### src/rtl/axi_pkg.sv
// Shared types for the single-beat AXI subordinate.
//   resp_t      : AXI response codes used by this responder
//   CH_*        : bit positions in tx_en / sub_new_data
//   wr_state_t  : write-channel FSM states
//   rd_state_t  : read-channel FSM states
package axi_pkg;

  typedef enum logic [1:0] {
    OKAY   = 2'b00,
    SLVERR = 2'b10
  } resp_t;

  localparam int CH_AW = 4;
  localparam int CH_W  = 3;
  localparam int CH_B  = 2;
  localparam int CH_AR = 1;
  localparam int CH_R  = 0;

  typedef enum logic {
    WR_IDLE = 1'b0,
    WR_RESP = 1'b1
  } wr_state_t;

  typedef enum logic {
    RD_IDLE = 1'b0,
    RD_DATA = 1'b1
  } rd_state_t;

endpackage

### src/rtl/sub_word_mem.sv
// Backing word memory for axi_sub_responder.
// One write port, one registered read port, synchronous clear.
//   clk      in   clock
//   rst      in   synchronous active-high clear (memory and read register)
//   wr_en    in   write strobe
//   wr_idx   in   write word index
//   wr_data  in   write word
//   rd_en    in   read strobe; rd_data updates on the next edge, holds otherwise
//   rd_idx   in   read word index
//   rd_data  out  registered read word
module sub_word_mem #(
  parameter int DATA_W    = 64,
  parameter int MEM_DEPTH = 16
) (
  input  logic                         clk,
  input  logic                         rst,
  input  logic                         wr_en,
  input  logic [$clog2(MEM_DEPTH)-1:0] wr_idx,
  input  logic [DATA_W-1:0]            wr_data,
  input  logic                         rd_en,
  input  logic [$clog2(MEM_DEPTH)-1:0] rd_idx,
  output logic [DATA_W-1:0]            rd_data
);

  logic [DATA_W-1:0] mem_q [MEM_DEPTH];
  logic [DATA_W-1:0] mem_d [MEM_DEPTH];
  logic [DATA_W-1:0] rd_data_q;
  logic [DATA_W-1:0] rd_data_d;

  // Read samples mem_q, so a same-edge write to the same index returns the old word.
  always_comb begin
    mem_d = mem_q;
    if (wr_en) mem_d[wr_idx] = wr_data;
    rd_data_d = rd_en ? mem_q[rd_idx] : rd_data_q;
  end

  always_ff @(posedge clk) begin
    if (rst) begin
      mem_q     <= '{default: '0};
      rd_data_q <= '0;
    end else begin
      mem_q     <= mem_d;
      rd_data_q <= rd_data_d;
    end
  end

  assign rd_data = rd_data_q;

endmodule

### src/rtl/axi_sub_responder.sv
// Single-beat AXI subordinate: accepts AW/W/AR, writes/reads a local word
// memory, returns B/R, and mirrors every accepted address/data to sub_rx_*.
//   ACLK, ARESET              clock, synchronous active-high reset
//   AW*/W*/B*/AR*/R*          AXI channels (single beat, no IDs/strobes)
//   tx_en[4:0]                per-channel handshake enable {AW,W,B,AR,R}
//   sub_rx_AW/W/AR            last accepted AWADDR / WDATA / ARADDR
//   sub_new_data[4:0]         one-cycle pulse after each channel handshake
//
// Write FSM
//   state   | meaning
//   WR_IDLE | collecting AW and W independently (aw_held/w_held)
//   WR_RESP | memory written, BVALID high until B handshake
// Read FSM
//   state   | meaning
//   RD_IDLE | ARREADY follows tx_en[AR]
//   RD_DATA | RDATA/RRESP held, RVALID high until R handshake
module axi_sub_responder
  import axi_pkg::*;
#(
  parameter int ADDR_W    = 32,
  parameter int DATA_W    = 64,
  parameter int MEM_DEPTH = 16
) (
  input  logic              ACLK,
  input  logic              ARESET,
  input  logic [ADDR_W-1:0] AWADDR,
  input  logic              AWVALID,
  output logic              AWREADY,
  input  logic [DATA_W-1:0] WDATA,
  input  logic              WVALID,
  output logic              WREADY,
  output logic [1:0]        BRESP,
  output logic              BVALID,
  input  logic              BREADY,
  input  logic [ADDR_W-1:0] ARADDR,
  input  logic              ARVALID,
  output logic              ARREADY,
  output logic [DATA_W-1:0] RDATA,
  output logic [1:0]        RRESP,
  output logic              RVALID,
  input  logic              RREADY,
  input  logic [4:0]        tx_en,
  output logic [ADDR_W-1:0] sub_rx_AW,
  output logic [DATA_W-1:0] sub_rx_W,
  output logic [ADDR_W-1:0] sub_rx_AR,
  output logic [4:0]        sub_new_data
);

  localparam int OFF_W = $clog2(DATA_W/8);
  localparam int IDX_W = $clog2(MEM_DEPTH);
  localparam int HI    = OFF_W + IDX_W;

  wr_state_t         wr_state_q, wr_state_d;
  rd_state_t         rd_state_q, rd_state_d;
  logic              aw_held_q, aw_held_d;
  logic [IDX_W-1:0]  aw_idx_q, aw_idx_d;
  logic              aw_err_q, aw_err_d;
  logic              w_held_q, w_held_d;
  logic [DATA_W-1:0] w_data_q, w_data_d;
  resp_t             bresp_q, bresp_d;
  resp_t             rresp_q, rresp_d;
  logic [ADDR_W-1:0] sub_rx_aw_q, sub_rx_aw_d;
  logic [DATA_W-1:0] sub_rx_w_q, sub_rx_w_d;
  logic [ADDR_W-1:0] sub_rx_ar_q, sub_rx_ar_d;
  logic [4:0]        new_data_q, new_data_d;

  logic              aw_fire, w_fire, b_fire, ar_fire, r_fire;
  logic              aw_err_in, ar_err_in;
  logic [IDX_W-1:0]  wr_idx;
  logic              wr_err;
  logic [DATA_W-1:0] wr_data;
  logic              both_held;
  logic              mem_wr_en;
  logic [DATA_W-1:0] mem_rdata;

  assign aw_err_in = |AWADDR[ADDR_W-1:HI];
  assign ar_err_in = |ARADDR[ADDR_W-1:HI];

  assign aw_fire = AWVALID & AWREADY;
  assign w_fire  = WVALID & WREADY;
  assign b_fire  = BVALID & BREADY & tx_en[CH_B];
  assign ar_fire = ARVALID & ARREADY;
  assign r_fire  = RVALID & RREADY & tx_en[CH_R];

  // A beat arriving this cycle is used directly, so AW+W in cycle N gives BVALID in N+1.
  assign wr_idx    = aw_held_q ? aw_idx_q : AWADDR[OFF_W +: IDX_W];
  assign wr_err    = aw_held_q ? aw_err_q : aw_err_in;
  assign wr_data   = w_held_q  ? w_data_q : WDATA;
  assign both_held = (aw_held_q | aw_fire) & (w_held_q | w_fire);

  always_ff @(posedge ACLK) begin
    if (ARESET) begin
      wr_state_q  <= WR_IDLE;
      rd_state_q  <= RD_IDLE;
      aw_held_q   <= 1'b0;
      aw_idx_q    <= '0;
      aw_err_q    <= 1'b0;
      w_held_q    <= 1'b0;
      w_data_q    <= '0;
      bresp_q     <= OKAY;
      rresp_q     <= OKAY;
      sub_rx_aw_q <= '0;
      sub_rx_w_q  <= '0;
      sub_rx_ar_q <= '0;
      new_data_q  <= '0;
    end else begin
      wr_state_q  <= wr_state_d;
      rd_state_q  <= rd_state_d;
      aw_held_q   <= aw_held_d;
      aw_idx_q    <= aw_idx_d;
      aw_err_q    <= aw_err_d;
      w_held_q    <= w_held_d;
      w_data_q    <= w_data_d;
      bresp_q     <= bresp_d;
      rresp_q     <= rresp_d;
      sub_rx_aw_q <= sub_rx_aw_d;
      sub_rx_w_q  <= sub_rx_w_d;
      sub_rx_ar_q <= sub_rx_ar_d;
      new_data_q  <= new_data_d;
    end
  end

  always_comb begin
    wr_state_d  = wr_state_q;
    rd_state_d  = rd_state_q;
    aw_held_d   = aw_held_q;
    aw_idx_d    = aw_idx_q;
    aw_err_d    = aw_err_q;
    w_held_d    = w_held_q;
    w_data_d    = w_data_q;
    bresp_d     = bresp_q;
    rresp_d     = rresp_q;

    case (wr_state_q)
      WR_IDLE: begin
        if (aw_fire) begin
          aw_held_d = 1'b1;
          aw_idx_d  = AWADDR[OFF_W +: IDX_W];
          aw_err_d  = aw_err_in;
        end
        if (w_fire) begin
          w_held_d = 1'b1;
          w_data_d = WDATA;
        end
        if (both_held) begin
          wr_state_d = WR_RESP;
          bresp_d    = wr_err ? SLVERR : OKAY;
        end
      end
      WR_RESP: begin
        if (b_fire) begin
          aw_held_d  = 1'b0;
          w_held_d   = 1'b0;
          wr_state_d = WR_IDLE;
        end
      end
      default: wr_state_d = WR_IDLE;
    endcase

    case (rd_state_q)
      RD_IDLE: begin
        if (ar_fire) begin
          rd_state_d = RD_DATA;
          rresp_d    = ar_err_in ? SLVERR : OKAY;
        end
      end
      RD_DATA: begin
        if (r_fire) rd_state_d = RD_IDLE;
      end
      default: rd_state_d = RD_IDLE;
    endcase

    sub_rx_aw_d = aw_fire ? AWADDR : sub_rx_aw_q;
    sub_rx_w_d  = w_fire  ? WDATA  : sub_rx_w_q;
    sub_rx_ar_d = ar_fire ? ARADDR : sub_rx_ar_q;
    new_data_d  = {aw_fire, w_fire, b_fire, ar_fire, r_fire};
  end

  // READYs are forced low while ARESET is asserted so nothing is accepted during reset.
  always_comb begin
    AWREADY   = !ARESET && (wr_state_q == WR_IDLE) && tx_en[CH_AW] && !aw_held_q;
    WREADY    = !ARESET && (wr_state_q == WR_IDLE) && tx_en[CH_W]  && !w_held_q;
    BVALID    = (wr_state_q == WR_RESP);
    BRESP     = bresp_q;
    ARREADY   = !ARESET && (rd_state_q == RD_IDLE) && tx_en[CH_AR];
    RVALID    = (rd_state_q == RD_DATA);
    RRESP     = rresp_q;
    RDATA     = (rresp_q == SLVERR) ? '0 : mem_rdata;
    mem_wr_en = (wr_state_q == WR_IDLE) && both_held && !wr_err;
  end

  assign sub_rx_AW    = sub_rx_aw_q;
  assign sub_rx_W     = sub_rx_w_q;
  assign sub_rx_AR    = sub_rx_ar_q;
  assign sub_new_data = new_data_q;

  sub_word_mem #(
    .DATA_W   (DATA_W),
    .MEM_DEPTH(MEM_DEPTH)
  ) u_mem (
    .clk    (ACLK),
    .rst    (ARESET),
    .wr_en  (mem_wr_en),
    .wr_idx (wr_idx),
    .wr_data(wr_data),
    .rd_en  (ar_fire),
    .rd_idx (ARADDR[OFF_W +: IDX_W]),
    .rd_data(mem_rdata)
  );

endmodule

### config.mk
export PLATFORM = asap7
export DESIGN_NAME = axi_sub_responder
export DESIGN_NICKNAME = d
export VERILOG_FILES = /design/src/rtl/axi_pkg.sv /design/src/rtl/sub_word_mem.sv /design/src/rtl/axi_sub_responder.sv
export SDC_FILE = /design/constraint.sdc
export NUM_CORES = 2
export LEC_CHECK = 0
export BUFFER_PORTS_ARGS = -buffer_cell BUFx2_ASAP7_75t_R
export CAP_MARGIN = 0
export CORE_MARGIN = 3
export CORE_UTILIZATION = 62
export CORNER = TC
export CTS_CLUSTER_DIAMETER = 30
export DETAILED_ROUTE_END_ITERATION = 10
export GPL_TIMING_DRIVEN = 1
export PLACE_DENSITY = 0.82
export SLEW_MARGIN = 40
export SYNTH_ARGS = -nofsm -noshare
export SYNTH_HDL_FRONTEND = slang
export SYNTH_SLANG_ARGS = --single-unit
### constraint.sdc
# times in ps, capacitances in fF
create_clock -name ACLK -period 430 [get_ports ACLK]
set_input_delay 86 -clock ACLK [delete_from_list [all_inputs] [get_ports ACLK]]
set_output_delay 86 -clock ACLK [all_outputs]
set_load 3 [all_outputs]
==> metrics.md <==
| Metric | Value |
|---|---|
| Library cell with the largest summed area after synthesis | `DFFHQNx1` |
| Reg2reg setup slack | `-16 ps` |
| WL final | `~27,000 µm` |
| Relative contribution of the clock network to total power | `between 30% and 40%` |
| Worst r2r src | `w_held_q` |
| Final antenna-violating net count | `0` |
| Synth-to-layout area growth | `3.79%` |
| PnR worst setup slack | `-15.6 ps` |
| Maximum number of pins on one net before global-route repair | `approximately 120` |
| Fraction of registers with async set or reset after synthesis | `0%` |
| Number of DRC markers in iteration 0 | `2,201` |
| Number of instances in the placed design | `just under 8k` |
| Start point of the critical path | `w_held_q` |
| Root buffer cell | `BUFx8` |
| Unique masters post-synth | `30` |
| Post-Syn Area | `about 960 µm²` |
| Standard-cell row count | `between 100 and 150` |
| Net switching share of the total power | `26.7%` |
| Endpoint class of the critical path | `flop` |
| First-pass GRT wire length | `just under 40,000 µm` |
| Max-slew violation count | `0` |
| Effective utilization at floorplan | `between 60% and 70%` |
| Count of maximum capacitance violations | `0` |
| Worst Reg2Reg Path Length in Cells | `8` |
| Number of antenna diodes | `0` |
| Max Fanout on Critical Path | `just over 90` |
| Relative contribution of combinational cells to total power | `between 10 and 15%` |
| Cell Int Power | `about 0.005 W` |
| Post-route DRC | `0` |
| Run status | `finished with violations` |
| H-Tree Depth | `3` |
| Unrepaired setup endpoints after global routing | `true` |
| Number of top-level pins | `346` |
| Average via count per standard cell | `around 9.5` |
| Total number of vias | `about 77k` |
| Max rail drop VDD | `approximately 3.6 mV` |
| Type of element launching the critical path | `flop` |
| Total gr overflow | `0` |
| Detailed-placement wirelength estimate | `approximately 16,000 µm` |
| Class of the most critical setup path | `flop to flop` |
| Worst Tran Pin Value | `between 200 and 250 ps` |
| Hold_sp | `ARESET` |
| Shortest clock period the worst path allows after layout | `about 450 ps` |
| # port buffers | `between 300 and 400` |
| CP Data Arrival Time | `between 500 and 600 ps` |
| Final hold vios | `0` |
| Main synth FF type | `DFFHQNx1` |
| Via count of the first global-routing pass | `66.1k` |
| Num Clock Sinks | `1,228` |
| Synthesized flop and latch total | `between 1k and 1.5k` |
| Core Footprint | `approximately 1500 µm²` |
| Die Footprint | `2050 µm²` |
| Synthesized netlist cell count | `~8k` |
| Die extent in x | `around 45 µm` |
| Power spent charging and discharging nets | `0.00185 W` |
| Placer congestion estimate | `slightly above 0.6` |
| Clock Pin Slew Worst Setup and Hold Paths | `18 ps` |
| Final count of negative-setup-slack endpoints | `49` |
| Share of the cycle needed by the critical path after routing | `104%` |
| Leading cell types by total area after synthesis | `DFFHQNx1, NOR2x1, OA211x2` |
| Total Routing Usage GR | `approximately 15%` |
| Worst clock skew on the final layout | `14.9 ps` |
| Number of CTS-inserted buffers | `67` |
| Violations in the final reports | `setup timing` |
| Number of nets in the final layout | `about 8k` |
| Static power due to leakage | `about 1000 nW` |
| Total power divided by cell area | `roughly 7000 nW/µm²` |
| Clock tree from TritonCTS | `done` |
| Endpoint, Worst Hold | `w_held_q` |
| Worst endpoint required time | `about 520 ps` |
| Vertical extent of the die | `45.3 µm` |
| Fraction of the yosys area taken by sequential cells | `37.4%` |
| R2r endpoint | `u_mem.mem_q[618]` |
| Final non-filler cell total | `8,060` |
| Routed length per instance | `3.33 µm` |
| Max Buffers Root-to-Sink | `3` |
| Maximum clock frequency | `around 2200 MHz` |
| Router iterations before antenna repair | `5` |
| Setup TNS | `-416 ps` |
| Yosys Warn Count | `1` |
| Later-pin clock latency in the skew report | `between 100 and 150 ps` |
| Headroom to the max-slew limit | `about a third` |
| Class of the most critical hold timing path | `input pin to flop` |
| Fraction of final layout cells with drive strength greater than 1 | `around a third` |
| Sequential group share of total power | `roughly half` |
| Count of cells along the worst hold path | `3` |
| Proportion of netlist area held by the largest area contributor | `37.4%` |
| Synthesized area per cell | `around 0.12 µm²` |
-- flip-flops by register name, summed over array words and instances, names as in the netlist --
register       flops
u_mem.mem_q     1024
u_mem.rd_data     64
w_data_q          64
sub_rx_AR         32
sub_rx_AW         29
sub_new_data       5
aw_idx_q           3
BRESP              1
BVALID             1
RRESP              1
RVALID             1
aw_err_q           1
aw_held_q          1
w_held_q           1
-- how the worst max path moves through the flow --
stage | endpoint | slack, ps | depth (start not counted)
floorplan | u_mem.mem_q[899] | 67 | 9
global placement | u_mem.mem_q[600] | 15 | 9
detailed placement | u_mem.mem_q[728] | 14 | 9
CTS | RDATA[31] | 4 | 4
global route | u_mem.mem_q[746] | -7 | 8
finish | u_mem.mem_q[618] | -16 | 8
-- critical path: stages (launching register included) --
cell and delay (ps):
DFFHQNx1 68, INVx4 24, OR5x1 59, AOI22x1 21, BUFx6f 31, BUFx24 36, BUFx24 27, AND5x1 66
AO21x1 18
-- layer usage --
| metal | GRT usage (%) | wire length, µm | vias to the layer above |
|---|---|---|---|
| M2 | 33.7 | 8050 | 40600 |
| M4 | 6.30 | 5360 | 746 |
| M5 | 2.64 | 714 | 30 |
| M7 | 0.0753 | 20 | - |
| M6 | 0.00299 | 23 | 10 |
| M3 | 29.3 | 12600 | 8031 |
| M1 | - | - | 27100 |
-- cell families (layout without fill, tap and decap cells) --
group / after synthesis / count (layout) / synth area share (%)
simple gates: 3020 / 3020 / 29.8
flops: 1228 / 1228 / 37.4
other cells: 1 / 2 / 0.00457
buf+inv: 1625 / 1460 / 10.8
compound gates: 1989 / 1989 / 22.0
-- area by class of cell --
| type | instances | area, µm² |
|---|---|---|
| fillers | 7603 | 532 |
| well taps | 361 | 10.5 |
| flip-flops and latches | 1228 | 358 |
| repair buffers | 675 | 70.4 |
| tie cells | 2 | 0.0875 |
| clock inverters | 6 | 0.569 |
| clock buffers | 113 | 27.6 |
| inverters | 666 | 29.4 |
| multi-input cells | 5009 | 496 |
-- power groups by stage --
stage | combinational [W] | clock, W | sequential (W)
2_1_floorplan | 0.000714 | 0 | 0.00358
3_3_place_gp | 0.000887 | 0 | 0.00358
3_5_place_dp | 0.000898 | 0 | 0.00358
4_1_cts | 0.000906 | 0.00252 | 0.00347
5_1_grt | 0.000962 | 0.00261 | 0.00345
6_report | 0.000940 | 0.00254 | 0.00346
-- synth_stat cells, types with 2 or more instances --
| cell | instances |
|---|---|
| OAI21x1 | 18 |
| BUFx2 | 867 |
| AND5x1 | 320 |
| NAND3x1 | 2 |
| AO33x2 | 14 |
| AO21x2 | 10 |
| OR4x1 | 659 |
| OR2x2 | 99 |
| BUFx4f | 5 |
| AO21x1 | 495 |
| AND2x2 | 44 |
| AOI21x1 | 3 |
| DFFHQNx1 | 1228 |
| NAND2x1 | 573 |
| AO22x1 | 6 |
| AND3x1 | 55 |
| OA33x2 | 96 |
| OR5x1 | 5 |
| BUFx6f | 39 |
| NOR2x1 | 1123 |
| OA21x2 | 688 |
| INVx1 | 664 |
| BUFx3 | 48 |
| OR3x1 | 64 |
| AND4x1 | 76 |
| OA211x2 | 658 |
-- through the flow --
stage	hold slack [ps]	setup slack, ps	instance area, µm²	util, %	power, W
detailed placement	68.4	13.9	956	62.7	0.00448
CTS	0.364	3.78	987	64.8	0.00689
finish	13.7	-15.6	992	65.1	0.00694
global route	3.83	-6.87	992	65.1	0.00703
global placement	65.5	14.7	953	62.6	0.00446
floorplan	54.7	67.3	956	-	0.00429
-- layout by cell type (no fill, tap or decap) --
master / netlist / layout
AND2x2: 44 / 44
AND3x1: 55 / 55
AND4x1: 76 / 76
AND5x1: 320 / 318
AND5x2: 0 / 2
AO21x1: 495 / 490
AO21x2: 10 / 15
AO22x2: 0 / 6
AO33x2: 14 / 14
AOI21x1: 3 / 3
AOI22x1: 1 / 1
BUFx10: 0 / 32
BUFx12: 0 / 1
BUFx16f: 0 / 67
BUFx2: 867 / 387
BUFx24: 0 / 19
BUFx3: 48 / 134
BUFx4f: 5 / 15
BUFx6f: 39 / 121
BUFx8: 0 / 12
DFFHQNx1: 1228 / 1228
INVx1: 664 / 657
INVx2: 1 / 3
INVx3: 1 / 5
INVx4: 0 / 4
INVx5: 0 / 2
INVx8: 0 / 1
NAND2x1: 573 / 573
NAND3x1: 2 / 2
NOR2x1: 1123 / 1123
OA211x2: 658 / 658
OA21x2: 688 / 688
OA33x2: 96 / 96
OAI21x1: 18 / 18
OR2x2: 99 / 99
OR3x1: 64 / 64
OR4x1: 659 / 659
OR5x1: 5 / 5
TIELOx1: 1 / 2
-- repair_timing --
| item | in CTS | in global routing |
|---|---|---|
| endpoints found under the setup margin | 0 | 99 |
| gates resized for setup | 0 | 3 |
| hold buffers | 35 | 0 |
| setup buffers | 0 | 4 |
| hold endpoints to repair | 32 | 0 |
Power figures use the tool's default switching activity.
